==> src/rtl/rand_line_gen.sv <==
// Pulls five LCG words per line, scales them into endpoints and colour, and
// streams the programmed number of line commands over a valid/ready handshake.
module rand_line_gen #(
  parameter int unsigned WIDTH_D    = 32,
  parameter int unsigned SCREEN_W   = 640,
  parameter int unsigned SCREEN_H   = 480,
  parameter int unsigned COORD_BITS = 10,
  parameter int unsigned COLOR_BITS = 8,
  parameter int unsigned COUNT_BITS = 16
) (
  input  logic                  clk,
  input  logic                  reset,
  input  logic                  start,
  input  logic [COUNT_BITS-1:0] count,
  output logic                  busy,
  output logic                  done,
  output logic                  rand_next,
  input  logic                  rand_valid,
  input  logic [WIDTH_D-1:0]    rand_data,
  output logic                  out_valid,
  input  logic                  out_ready,
  output logic [COORD_BITS-1:0] out_x0,
  output logic [COORD_BITS-1:0] out_y0,
  output logic [COORD_BITS-1:0] out_x1,
  output logic [COORD_BITS-1:0] out_y1,
  output logic [COLOR_BITS-1:0] out_color
);

  localparam int unsigned PROD_W = 16 + COORD_BITS + 1;

  localparam logic [1:0] StIdle   = 2'd0;
  localparam logic [1:0] StFetch  = 2'd1;
  localparam logic [1:0] StOutput = 2'd2;

  logic [1:0]            state_q, state_d;
  logic [COUNT_BITS-1:0] remaining_q, remaining_d;
  logic [2:0]            index_q, index_d;
  logic                  busy_q, busy_d;
  logic                  done_q, done_d;
  logic                  rand_next_q, rand_next_d;
  logic                  out_valid_q, out_valid_d;
  logic [COORD_BITS-1:0] x0_q, x0_d, y0_q, y0_d, x1_q, x1_d, y1_q, y1_d;
  logic [COLOR_BITS-1:0] color_q, color_d;

  // Scale the top 16 bits with a full-width product so nothing is lost before the shift.
  logic [15:0]           u;
  logic [PROD_W-1:0]     prod_x, prod_y;
  logic [COORD_BITS-1:0] scaled_x, scaled_y;
  logic [COLOR_BITS-1:0] scaled_c;
  logic                  unused_bits;

  assign u        = rand_data[WIDTH_D-1 -: 16];
  assign prod_x   = PROD_W'(u) * PROD_W'(SCREEN_W);
  assign prod_y   = PROD_W'(u) * PROD_W'(SCREEN_H);
  assign scaled_x = prod_x[16 +: COORD_BITS];
  assign scaled_y = prod_y[16 +: COORD_BITS];
  assign scaled_c = rand_data[WIDTH_D-1 -: COLOR_BITS];

  assign unused_bits = ^{rand_data[WIDTH_D-17:0], prod_x[15:0], prod_x[PROD_W-1],
                         prod_y[15:0], prod_y[PROD_W-1]};

  logic capture;
  // A word is fresh only when we did not request the next one last cycle.
  assign capture = rand_valid && !rand_next_q;

  always_comb begin
    state_d     = state_q;
    remaining_d = remaining_q;
    index_d     = index_q;
    busy_d      = busy_q;
    done_d      = 1'b0;
    rand_next_d = 1'b0;
    out_valid_d = out_valid_q;
    x0_d        = x0_q;
    y0_d        = y0_q;
    x1_d        = x1_q;
    y1_d        = y1_q;
    color_d     = color_q;

    case (state_q)
      StIdle: begin
        if (start) begin
          remaining_d = count;
          index_d     = 3'd0;
          if (count == '0) begin
            done_d = 1'b1;
          end else begin
            busy_d  = 1'b1;
            state_d = StFetch;
          end
        end
      end
      StFetch: begin
        if (capture) begin
          rand_next_d = 1'b1;
          index_d     = index_q + 3'd1;
          case (index_q)
            3'd0: x0_d = scaled_x;
            3'd1: y0_d = scaled_y;
            3'd2: x1_d = scaled_x;
            3'd3: y1_d = scaled_y;
            3'd4: begin
              color_d     = scaled_c;
              out_valid_d = 1'b1;
              state_d     = StOutput;
            end
            default: ;
          endcase
        end
      end
      StOutput: begin
        if (out_valid_q && out_ready) begin
          out_valid_d = 1'b0;
          remaining_d = remaining_q - COUNT_BITS'(1);
          if (remaining_q == COUNT_BITS'(1)) begin
            done_d  = 1'b1;
            busy_d  = 1'b0;
            state_d = StIdle;
          end else begin
            index_d = 3'd0;
            state_d = StFetch;
          end
        end
      end
      default: state_d = StIdle;
    endcase
  end

  always_ff @(posedge clk or posedge reset) begin
    if (reset) begin
      state_q     <= StIdle;
      remaining_q <= '0;
      index_q     <= 3'd0;
      busy_q      <= 1'b0;
      done_q      <= 1'b0;
      rand_next_q <= 1'b0;
      out_valid_q <= 1'b0;
      x0_q        <= '0;
      y0_q        <= '0;
      x1_q        <= '0;
      y1_q        <= '0;
      color_q     <= '0;
    end else begin
      state_q     <= state_d;
      remaining_q <= remaining_d;
      index_q     <= index_d;
      busy_q      <= busy_d;
      done_q      <= done_d;
      rand_next_q <= rand_next_d;
      out_valid_q <= out_valid_d;
      x0_q        <= x0_d;
      y0_q        <= y0_d;
      x1_q        <= x1_d;
      y1_q        <= y1_d;
      color_q     <= color_d;
    end
  end

  assign busy      = busy_q;
  assign done      = done_q;
  assign rand_next = rand_next_q;
  assign out_valid = out_valid_q;
  assign out_x0    = x0_q;
  assign out_y0    = y0_q;
  assign out_x1    = x1_q;
  assign out_y1    = y1_q;
  assign out_color = color_q;

endmodule

==> config.mk <==
export PLATFORM = asap7
export DESIGN_NAME = rand_line_gen
export DESIGN_NICKNAME = d
export VERILOG_FILES = /design/src/rtl/rand_line_gen.sv
export SDC_FILE = /design/constraint.sdc
export NUM_CORES = 1
export LEC_CHECK = 0
export BUFFER_PORTS_ARGS = -buffer_cell BUFx2_ASAP7_75t_R
export CAP_MARGIN = 10
export CORE_AREA = 1 1 14.7 14.9
export CORNER = BC
export CTS_BUF_LIST = BUFx4_ASAP7_75t_R BUFx8_ASAP7_75t_R
export DETAILED_ROUTE_END_ITERATION = 8
export DIE_AREA = 0 0 15.7 15.9
export MAX_ROUTING_LAYER = M5
export PLACE_DENSITY = 0.72
export SYNTH_ARGS = -nofsm -noshare
export SYNTH_HDL_FRONTEND = slang
export SYNTH_SLANG_ARGS = --single-unit
==> constraint.sdc <==
# times in ps, capacitances in fF
create_clock -name clk -period 830 [get_ports clk]
set_input_delay 207.5 -clock clk [delete_from_list [all_inputs] [get_ports clk]]
set_output_delay 207.5 -clock clk [all_outputs]
set_load 2 [all_outputs]
==> results by stage, run 1 <==
Place:
- The cell count after placement is 956.
- Before CTS, the worst setup slack after placement is 240 ps.
- Summed over all nets, the half-perimeter wirelength after detailed placement is 1320 microns.
- The number of input and output port buffers inserted is 86.
- Routability-driven placement finished with a final weighted congestion of 0.604.

Floorplan:
- The height of the die is 15.9 microns.
- The die covers 250 sq um.
- The number of rows created at floorplan is 51.
- The starting density of the core is 0.490.
- The die is 15.7 microns wide.
- The core box area is 188 sq um.
- The number of top-level design ports is 105.

Detailed routing:
- The remaining antenna violation count after routing is 0.
- The highest layer used for signal routing is M5.
- The first-pass iteration count of the detailed router is 3.
- After detailed routing, the M3 layer carries 863 microns of wire.
- The number of DRC markers after the initial detailed-route iteration is 210.
- The detailed router put a total of 662 microns of wire on M2.
- The number of vias after detailed routing is 6677.
- For this block, the routed nets add up to 1700 microns of wire.
- After detailed routing, the average wire length per cell comes to 1.75 microns.
- In the detailed route, the total length drawn on M4 is 109 microns.
- The average vias per placed instance is 6.87.
- For this run, design rule violations remaining after detail routing come to 0.

Clock tree:
- The longest clock path from root to sink contains 2 buffers.
- The insertion delay of the later-clocked pin in the worst-skew pair is 47 ps.
- The quantity of hold-fixing buffers added after cts is 0.
- The clock buffer count from CTS is 9.
- The post-cts sizing count is 0.
- TritonCTS built the clock tree.
- After clock tree synthesis, the setup repair step added 0 buffers.
- The CTS root buffer is BUFx4.
- The H-tree depth is 3.
- The sink count of the clock tree is 71.
- The clock slew seen by the registers of the worst setup and hold paths is 19 ps.

Power:
- The clock share of power is 0.102.
- The internal power component is 486 uW.
- The total design power is 827 uW.
- Across the VDD grid, the largest voltage drop is 1.97 mV.
- Of the total power, the share spent switching nets is 0.412.
- Of the total power, registers draw 0.300.
- Summed over all nets, the switching power comes to 341 uW.
- The share of total power dissipated in combinational logic is 0.598.
- For this design the static power due to leakage is 0.0589 uW.
- The power per cell area is 8020 nW/um^2.

Layout:
- The number of cells in the finished layout apart from fillers is 972.
- The library cell used most frequently in the layout, excluding fill and tap cells, is INVx1.
- The net count reported at finish is 946.
- The area growth from synthesis to final layout is 11.9%.
- The top cell types in the final layout, fill and taps aside, are 116 x INVx1, 86 x BUFx2, 71 x DFFASRHQNx1, 71 x TIEHIx1, 64 x AO21x1.
- Summing all flip-flop and latch instances after layout gives 26.9 sq um.
- The layout has 1044 filler cells.
- The fraction of final layout cells sized beyond drive strength 1 is 0.359.
- The multi-input logic area is 57.0 sq um.
- 0 antenna diodes ended up in the layout.

GRT:
- The first global-routing pass estimated 2810 microns of wire.
- The maximum number of pins on one net before global-route repair is 50.
- For this run, the total global-route usage over all layers was measured as 0.109.
- Global routing finished with a remaining overflow of 0.
- The number of global-route vias before repair is 6244.

Outcome:
- The run finished with clean final reports.

Worst setup path:
- The critical path goes through BUFx2 -> INVx1 -> FAx1 -> INVx1 -> FAx1 -> MAJx2 -> OA31x2 -> AO22x1 -> AND3x1 -> AO21x1 -> OA21x2 -> AO211x2.
- The critical path start-end classification is input pin to register.
- The largest delay contributor family on the critical path is adder cells.
- The number of buffers and inverters on the critical path is 3.
- The required time at the worst-slack endpoint is 863 ps.
- The sort of element at the end of the critical path is a register.
- STA classifies the critical path startpoint as an input pin.
- The stage delay of the slowest cell on the critical path is 89 ps.
- Among all stages on the critical path, the largest delay is contributed by FAx1.
- The data arrival time of the worst path is 576 ps.
- The maximum fanout along the worst path is 16.

STA:
- At the pin with the least slew margin, the transition time is 167 ps.
- In the finished design, the share of the clock period the worst path needs comes to 0.654.
- Once routing completed, OpenROAD measured the worst setup slack at 287 ps.
- Setup violations remaining at the end of the flow were counted as 0.
- After routing, the total negative slack on setup checks comes to 0 ps.
- The hold violation total from the final report is 0.
- The final number of max-transition violations is 0.
- Setup repair after global routing left no endpoint under its margin.
- For the final database, setup skew stands at 3.18 ps.
- The maximum clock frequency is 1.84 GHz.
- In this run the tightest slew margin relative to its limit is 0.478.
- The worst path in the final design needs a cycle of 543 ps, including I/O delays and setup.

Synth:
- The yosys synthesis warning count is 1.
- The biggest area contributor in the post-synthesis netlist is DFFASRHQNx1.
- The synthesized instance count is 734.
- The flip-flop cell with the highest count after synthesis is DFFASRHQNx1.
- In the synthesized netlist the async set-or-reset flop fraction comes to 1.00.
- The number of synthesized register bits is 71.
- The share of the Yosys chip area taken by registers is 0.292.
- The average instance in the mapped netlist occupies 0.126 sq um.
- The share of synthesized area in the top cell type comes to 0.292.
- After synthesis the cells add up to 92.1 sq um.
- The number of unique standard cell types used by synthesis is 43.
- Sorting the synthesized cells by area gives the leading types as DFFASRHQNx1 29%, FAx1 6.2%, AO21x1 6.1%.

Job:
- The max-cap violation count is 0.

Worst hold path:
- The kind of path behind the tightest hold check is register to register.
[worst register-to-register path: cells and delay by family, from the launching register on]
| family | cells | stage delay, ps |
|---|---|---|
| AO/OA/AOI/OAI | 3 | 68 |
| buffers and inverters | 1 | 28 |
| flip-flops | 1 | 54 |
| AND/OR/NAND/NOR | 3 | 133 |
[stage by stage]
step                hold slack, ps  cell area (sq um)   util
finish                        39.8                103  0.548
CTS                           39.4                103  0.548
floorplan                     37.1               95.2      -
global route                  41.4                103  0.548
global placement              38.3                102  0.540
detailed placement            39.2                102  0.540
[metal layers]
metal,GRT usage,vias up
M3,0.177,288
M5,0.0232,0
M6,-,0
M7,-,-
M2,0.191,3750
M1,-,2580
M4,0.0143,59
[Yosys cell counts, types with 3 or more instances]
cell	instances
DFFASRHQNx1	71
AND5x1	4
OR2x2	20
NOR2x1	18
AND4x1	12
XNOR2x2	25
XOR2x2	18
AND3x1	38
AO21x1	64
MAJx2	21
FAx1	28
OAI22x1	9
AO32x1	8
OR3x1	22
BUFx3	6
AO22x1	4
AOI21x1	18
INVx1	117
NAND2x1	45
OAI21x1	12
OA31x2	3
OA211x2	13
AO211x2	3
OA21x2	53
AND2x2	42
BUFx2	30
OR4x1	5
AO21x2	4
[power by group through the flow]
stage	logic (uW)	registers, uW	clock network [uW]
floorplan	428	243	0
global placement	492	251	0
detailed placement	495	252	0
CTS	497	248	85.2
global route	517	252	88.9
finish	494	248	84.2
[kinds of logic (layout without fill, tap and decap cells)]
family | count (synthesis) | count (layout) | synth area share
AND/OR/NAND/NOR | 208 | 208 | 0.202
AO/OA/AOI/OAI | 203 | 203 | 0.246
buffers and inverters | 156 | 221 | 0.0886
flip-flops | 71 | 71 | 0.292
adder cells (fa/ha/maj) | 49 | 49 | 0.0919
XOR/XNOR | 45 | 45 | 0.0787
other | 2 | 73 | 0.000950
[worst paths after layout]
| path | cells after the start | slack, ps | from | endpoint |
|---|---|---|---|---|
| setup / recovery | 12 | 287 | rand_data[29] | out_y1[7] |
| hold / removal | 1 | 40 | remaining_q[12] | remaining_q[12] |
| setup reg to reg | 7 | 534 | state_q[1] | out_color[3] |
| hold reg to reg | 1 | 40 | remaining_q[12] | remaining_q[12] |
| max in group asynchronous | 3 | 568 | reset | out_y0[6] |
| min in group asynchronous | 2 | 171 | reset | out_x1[1] |
[state kept, by name (all words and copies together) (netlist names), 2 cells and up]
| register | count |
|---|---|
| out_x1 | 10 |
| out_color | 8 |
| state_q | 2 |
| out_x0 | 10 |
| remaining_q | 16 |
| out_y1 | 9 |
| out_y0 | 9 |
| index_q | 3 |
[final cells by class]
type | count | share of cell area
Multi-Input combinational cell | 505 | 0.552
Sequential cell | 71 | 0.261
Timing Repair Buffer | 87 | 0.0616
Inverter | 118 | 0.0505
Tie cell | 73 | 0.0310
Tap cell | 102 | 0.0288
Clock buffer | 11 | 0.0109
Clock inverter | 5 | 0.00396
Power figures use the tool's default switching activity.
==> inputs of run 2 (changes only) <==
- PLACE_DENSITY: 0.72 -> 0.75
- clock period: 830 -> 441 ps (I/O delays scaled with it)
==> results by stage, run 2 (same netlist as run 1, synthesis figures left out) <==
Outcome:
- The flow ran to the end, and the final reports show no timing, DRC or antenna violations.

Worst setup path:
- The maximum fanout along the worst path was 5 (-11).
- The data arrival time of the worst path is 419 ps (-157 ps).
- The worst register-to-register path ends at out_color[3].
- The setup slack on the worst flop-to-flop path is 144 ps (-389 ps).
- The startpoint of the most critical register-to-register path is state_q[1].
- The required time at the worst-slack endpoint is 474 ps (-388 ps).
- By startpoint and endpoint, the worst setup path is classified as input pin to register.
- The type of element launching the critical path is an input pin.
- In this run the worst setup path begins at rand_data[28].
- The count of cells along the worst register-to-register path is 7 (unchanged).
- The sort of element at the end of the critical path is a register.

Floorplan:
- The overall die area came to 250 sq um (unchanged).
- The number of rows created at floorplan is 51 (unchanged).
- The core box area came to 188 sq um (unchanged).
- The starting density of the core is 0.490 (unchanged).
- The height of the die is 15.9 microns (unchanged).
- The die boundary width is 15.7 microns (unchanged).
- The number of top-level design ports is 105 (unchanged).

Layout:
- The commonest non-fill, non-tap cell in the layout is INVx1.
- The final design area excluding fillers was 106 sq um (+2.7%).
- The top cell types in the final layout, fill and taps aside, are 116 x INVx1, 86 x BUFx2, 71 x DFFASRHQNx1, 71 x TIEHIx1, 64 x AO21x1.
- The fraction of final layout cells sized beyond drive strength 1 is 0.378 (+0.0193).
- More flip-flops sit in one register than any other, and that register is remaining_q.
- Compared with the post-synthesis result, the final layout area differs by 15.0%.
- The core occupancy in the finished layout is 0.563 (+0.0148).
- The antenna diode count is 0 (unchanged).
- The number of cells in the finished layout apart from fillers is 999 (+2.8%).
- The number of flip-flops under the largest register name is 16 (unchanged).
- The net count reported at finish is 973 (+2.9%).

Detailed routing:
- The final routed wirelength across all metal layers is 1730 microns (+2.1%).
- The number of DRC markers after the initial detailed-route iteration came to 169 (-20%).
- The average detailed-routed wire length per instance came to 1.74 microns (-0.70%).
- The number of vias after detailed routing was 6840 (+2.4%).
- The DRC violation count after routing is 0 (unchanged).
- The remaining antenna violation count after routing is 0 (unchanged).
- The average vias per placed instance is 6.85 (-0.33%).
- The first-pass iteration count of the detailed router is 4 (+1).

STA:
- The count of endpoints failing setup in the final report was 0 (unchanged).
- The hold violation total from the final report came to 0 (unchanged).
- Setup repair after global routing left no endpoint under its margin.
- The final total negative setup slack is 0 ps (unchanged).
- The final number of max-transition violations was 0 (unchanged).
- The actual slew at the worst max-slew pin is 198 ps (+30.9 ps).
- The largest clock skew in the final design is 3.23 ps (+0.0568 ps).
- The headroom to the max-slew limit is 0.382 (-0.0967).
- The share of the cycle needed by the critical path after routing is 0.874.
- The maximum clock frequency is 2.60 GHz.
- The final worst slack is 55.8 ps (-231 ps).
- The smallest clock period supported by the final layout is computed as 385 ps.

Clock tree:
- The maximum clock insertion buffer count came to 2 (unchanged).
- The clock buffer count from CTS is 9 (unchanged).
- TritonCTS built the clock tree.
- The sink count of the clock tree was 71 (unchanged).
- In this run the clock root is driven by a BUFx4.
- The post-cts sizing count is 0 (unchanged).
- The clock slew seen by the registers of the worst setup and hold paths is 21 ps (+2 ps).
- The insertion delay of the later-clocked pin in the worst-skew pair is 48 ps (about the same).
- The quantity of hold-fixing buffers added after cts is 0 (unchanged).
- The H-tree depth came to 3 (unchanged).
- The post-CTS setup buffer count is 0 (unchanged).

GRT:
- The overall overflow remaining after global route came to 0 (unchanged).
- The routing layer with the top usage in global route is M2.
- The fraction of M4 tracks used by global routing was 0.0136 (-0.000634).
- The maximum number of pins on one net before global-route repair was 52 (+4.0%).
- The routing usage on M3 is 0.180 (+0.00307).
- The global-route wire length before repair is 2860 microns (+2.0%).
- The number of global-route vias before repair is 6342 (+1.6%).
- The M2 demand-to-capacity share in global routing is 0.197 (+0.00561).
- The global-route usage over all layers was 0.111 (+0.00190).

Worst hold path:
- The worst hold endpoint is remaining_q[12].
- The kind of path behind the tightest hold check is register to register.
- The startpoint of the worst hold path is remaining_q[12].
- The count of cells along the worst hold path is 1 (unchanged).

Job:
- The max-cap violation count was 0 (unchanged).

Power:
- The worst ir drop on vdd came to 4.16 mV (+110%).
- The power per cell area is 14900 nW/um^2 (+85%).
- The static power due to leakage is 0.0609 uW (+3.4%).

Place:
- The worst slack at placement is 6.08 ps (-234 ps).
- The total placed instance area is 104 sq um (+2.5%).
- The cell count after placement was 983 (+2.8%).
- The number of input and output port buffers inserted came to 86 (unchanged).
- The routability-driven placement congestion ratio is 0.616 (+2.0%).
- The detailed placement HPWL came to 1370 microns (+4.2%).
-- run 2: layer usage --
| metal | wire, microns | up-vias | part of all wire |
|---|---|---|---|
| M7 | 0 | - | 0 |
| M6 | 0 | 0 | 0 |
| M5 | 56 | 0 | 0.032 |
| M4 | 116 | 62 | 0.067 |
| M3 | 887 | 347 | 0.51 |
| M2 | 673 | 3797 | 0.39 |
| M1 | - | 2634 | - |
-- run 2: report_power, final --
part	internal [uW]	switching [uW]
clock	60.1	102
sequential	385	83.7
combinational	475	470
total	920	655
-- run 2: area by class of cell --
cell class                 instances  area (sq um)
fill                            1104          82.2
multi-input combinational        505          57.0
sequential                        71          26.9
timing repair buffer             114          8.89
inverter                         118          5.21
tie                               73          3.19
tap                              102          2.97
clock buffer                       9         0.919
clock inverter                     7         0.860
-- run 2: how the worst max path moves through the flow --
stage	endpoint	slack, ps	cells after the start
after floorplan	out_y0[3]	8	13
after global placement	out_y1[7]	8	12
after CTS	out_y1[7]	55	12
after global routing	out_y1[7]	44	12
final	out_y1[7]	56	12
after detailed placement	out_y1[7]	6	12
-- run 2: metrics by stage --
| stage | hold slack, ps | power [uW] |
|---|---|---|
| after floorplan | 37.1 | 1260 |
| after global placement | 38.4 | 1410 |
| after detailed placement | 38.5 | 1420 |
| after CTS | 38.7 | 1580 |
| after global routing | 40.0 | 1630 |
| final | 38.7 | 1580 |
-- run 2: critical path, stage by stage --
cell and delay, ps:
BUFx2 19, FAx1 43, INVx1 13, FAx1 79, NAND2x1 23, MAJx2 24
OA31x2 19, AO22x1 20, AND3x1 19, AO21x1 14, OA21x2 16, AO211x2 18
==> inputs of run 3 (changes only) <==
- CORE_AREA: 1 1 14.7 14.9 -> 1 1 16.3 16.5
- DIE_AREA: 0 0 15.7 15.9 -> 0 0 17.3 17.5
- PLACE_DENSITY: 0.75 -> default
- PLACE_DENSITY_LB_ADDON: default -> 0.3
==> results by stage, run 3 (same netlist as run 1, synthesis figures left out) <==
STA:
- The actual slew at the worst max-slew pin is 173 ps (-24.9 ps).
- The hold violation total from the final report is 0 (unchanged).
- The maximum clock frequency came to 2.57 GHz (-1.2%).
- The final period demand of the worst path came to 390 ps (+4.61 ps).
- The final total negative setup slack came to 0 ps (unchanged).
- The worst hold slack after final layout is 38.4 ps (-0.313 ps).
- The share of the cycle needed by the critical path after routing is 0.884 (+0.0105).
- Setup repair after global routing left no endpoint under its margin.
- The count of endpoints failing setup in the final report is 0 (unchanged).
- The headroom to the max-slew limit is 0.459 (+0.0777).
- The final number of max-transition violations is 0 (unchanged).
- The final worst slack was 51.2 ps (-4.61 ps).
- The largest clock skew in the final design is 3.28 ps (+0.0444 ps).

Floorplan:
- The number of rows created at floorplan is 57 (+12%).
- The height of the die came to 17.5 microns (+10%).
- The core box area came to 234 sq um (+25%).
- The overall die area is 303 sq um (+21%).
- The die boundary width is 17.3 microns (+10%).
- The starting density of the core came to 0.393 (-0.0966).
- The number of top-level design ports is 105 (unchanged).

Power:
- The worst ir drop on vdd was 3.54 mV (-15%).
- The static power due to leakage is 0.0609 uW (about the same).
- The power per cell area was 14800 nW/um^2 (-0.25%).

Worst hold path:
- The path class of the tightest hold or removal check is register to register.

Worst setup path:
- The data arrival time of the worst path is 422 ps (+4 ps).
- The cell that appears most often on the critical path is FAx1.
- The stage delay of the slowest cell on the critical path came to 80 ps (about the same).
- The signal on the critical path passes through BUFx2 -> FAx1 -> INVx1 -> FAx1 -> NAND2x1 -> MAJx2 -> OA31x2 -> AO22x1 -> AND3x1 -> AO21x1 -> OA21x2 -> AO211x2.
- STA classifies the critical path endpoint as a register.
- STA classifies the critical path startpoint as an input pin.
- The required time at the worst-slack endpoint was 473 ps (about the same).
- The critical path is of the input pin to register type.
- The number of buffers and inverters on the critical path is 2 (unchanged).
- The largest delay contributor family on the critical path is adder cells.
- The largest individual stage delay along the critical path comes from the cell FAx1.
- The maximum fanout along the worst path was 6 (+1).

Clock tree:
- The clock buffer count from CTS came to 9 (unchanged).
- The insertion delay of the later-clocked pin in the worst-skew pair is 48 ps (about the same).
- The CTS root buffer is BUFx4.
- The clock slew seen by the registers of the worst setup and hold paths is 18 ps (-3 ps).
- The quantity of hold-fixing buffers added after cts is 0 (unchanged).
- TritonCTS built the clock tree.
- The H-tree depth is 3 (unchanged).
- The post-CTS setup buffer count is 0 (unchanged).
- The maximum clock insertion buffer count came to 2 (unchanged).
- The post-cts sizing count was 0 (unchanged).
- The sink count of the clock tree is 71 (unchanged).

GRT:
- The overall overflow remaining after global route is 0 (unchanged).
- The number of global-route vias before repair is 6275 (-1.1%).
- The global-route wire length before repair is 2930 microns (+2.3%).
- The maximum number of pins on one net before global-route repair is 41 (-21%).
- The global-route usage over all layers is 0.0943 (-0.0165).

Place:
- The number of input and output port buffers inserted is 86 (unchanged).
- The routability-driven placement congestion ratio was 0.598 (-2.8%).
- The detailed placement HPWL is 1440 microns (+4.8%).
- The worst slack at placement is 2.45 ps (-3.63 ps).

Detailed routing:
- The remaining antenna violation count after routing is 0 (unchanged).
- The number of vias after detailed routing came to 6789 (-0.75%).
- The final routed wirelength across all metal layers is 1800 microns (+3.7%).
- The average vias per placed instance came to 6.72 (-1.9%).
- The wire length on M2 is 688 microns (+2.2%).
- The average detailed-routed wire length per instance is 1.78 microns (+2.5%).
- The routed length on M3 is 953 microns (+7.4%).
- The DRC violation count after routing is 0 (unchanged).
- The number of DRC markers after the initial detailed-route iteration is 147 (-13%).
- The first-pass iteration count of the detailed router is 4 (unchanged).
- The total M4 wirelength after detailed routing came to 108 microns (-6.9%).

Layout:
- The antenna diode count is 0 (unchanged).
- The total of fill cells in the finished design is 1303 (+18%).
- The net count reported at finish came to 973 (unchanged).
- The top cell types in the final layout, fill and taps aside, are 116 x INVx1, 86 x BUFx2, 71 x DFFASRHQNx1, 71 x TIEHIx1, 64 x AO21x1.
- The fraction of final layout cells sized beyond drive strength 1 is 0.378 (unchanged).
- The area growth from synthesis to final layout is 15.2%.
- Leaving out fill and tap cells, the most frequent cell in the layout is INVx1.
- The register area is 26.9 sq um (unchanged).
- More flip-flops sit in one register than any other, and that register is remaining_q.
- The number of flip-flops under the largest register name is 16 (unchanged).
- The multi-input logic area was 57.0 sq um (unchanged).

Outcome:
- The run finished with clean final reports.

Job:
- The max-cap violation count is 0 (unchanged).
run 3: cell count changes in the layout (fill, tap and decap cells not counted):
cell          change
CKINVDCx5p33      -1
BUFx8             +1
INVx4             -1
INVx2             +1
run 3: report_power, final:
part | switching (uW) | internal [uW]
registers | 82.2 | 385
logic | 470 | 474
clock network | 95.0 | 67.1
run 3: stage by stage:
step           utilization  instances  area (sq um)  power, uW
2_1_floorplan            -        805          95.2       1260
3_3_place_gp         0.446        995           104       1420
3_5_place_dp         0.446        995           104       1420
4_1_cts              0.453       1011           106       1580
5_1_grt              0.453       1011           106       1630
6_report             0.453       1011           106       1570
run 3: layout make-up:
cell class,count,share of cell area
clock buffers,10,0.0103
clock inverters,6,0.00481
flip-flops and latches,71,0.254
multi-input cells,505,0.537
repair buffers,114,0.0838
tie cells,73,0.0301
well taps,114,0.0313
inverters,118,0.0491
run 3: layer usage:
layer | GRT usage | part of all wire | up-vias
M7 | - | 0 | -
M6 | - | 0 | 0
M5 | 0.0179 | 0.027 | 0
M4 | 0.0159 | 0.060 | 59
M3 | 0.156 | 0.53 | 257
M2 | 0.161 | 0.38 | 3840
M1 | - | - | 2633
run 3: path summary, 6_finish.rpt:
kind                                        end       startpoint  depth (start not counted)  slack, ps
max in group asynchronous             out_x0[1]            reset                          3        264
worst max register to register     out_color[7]       state_q[1]                          7        150
worst min-delay path            remaining_q[12]  remaining_q[12]                          1         38
worst max-delay path                  out_y1[7]    rand_data[28]                         12         51
worst min register to register  remaining_q[12]  remaining_q[12]                          1         38
min in group asynchronous        remaining_q[8]            reset                          2         75
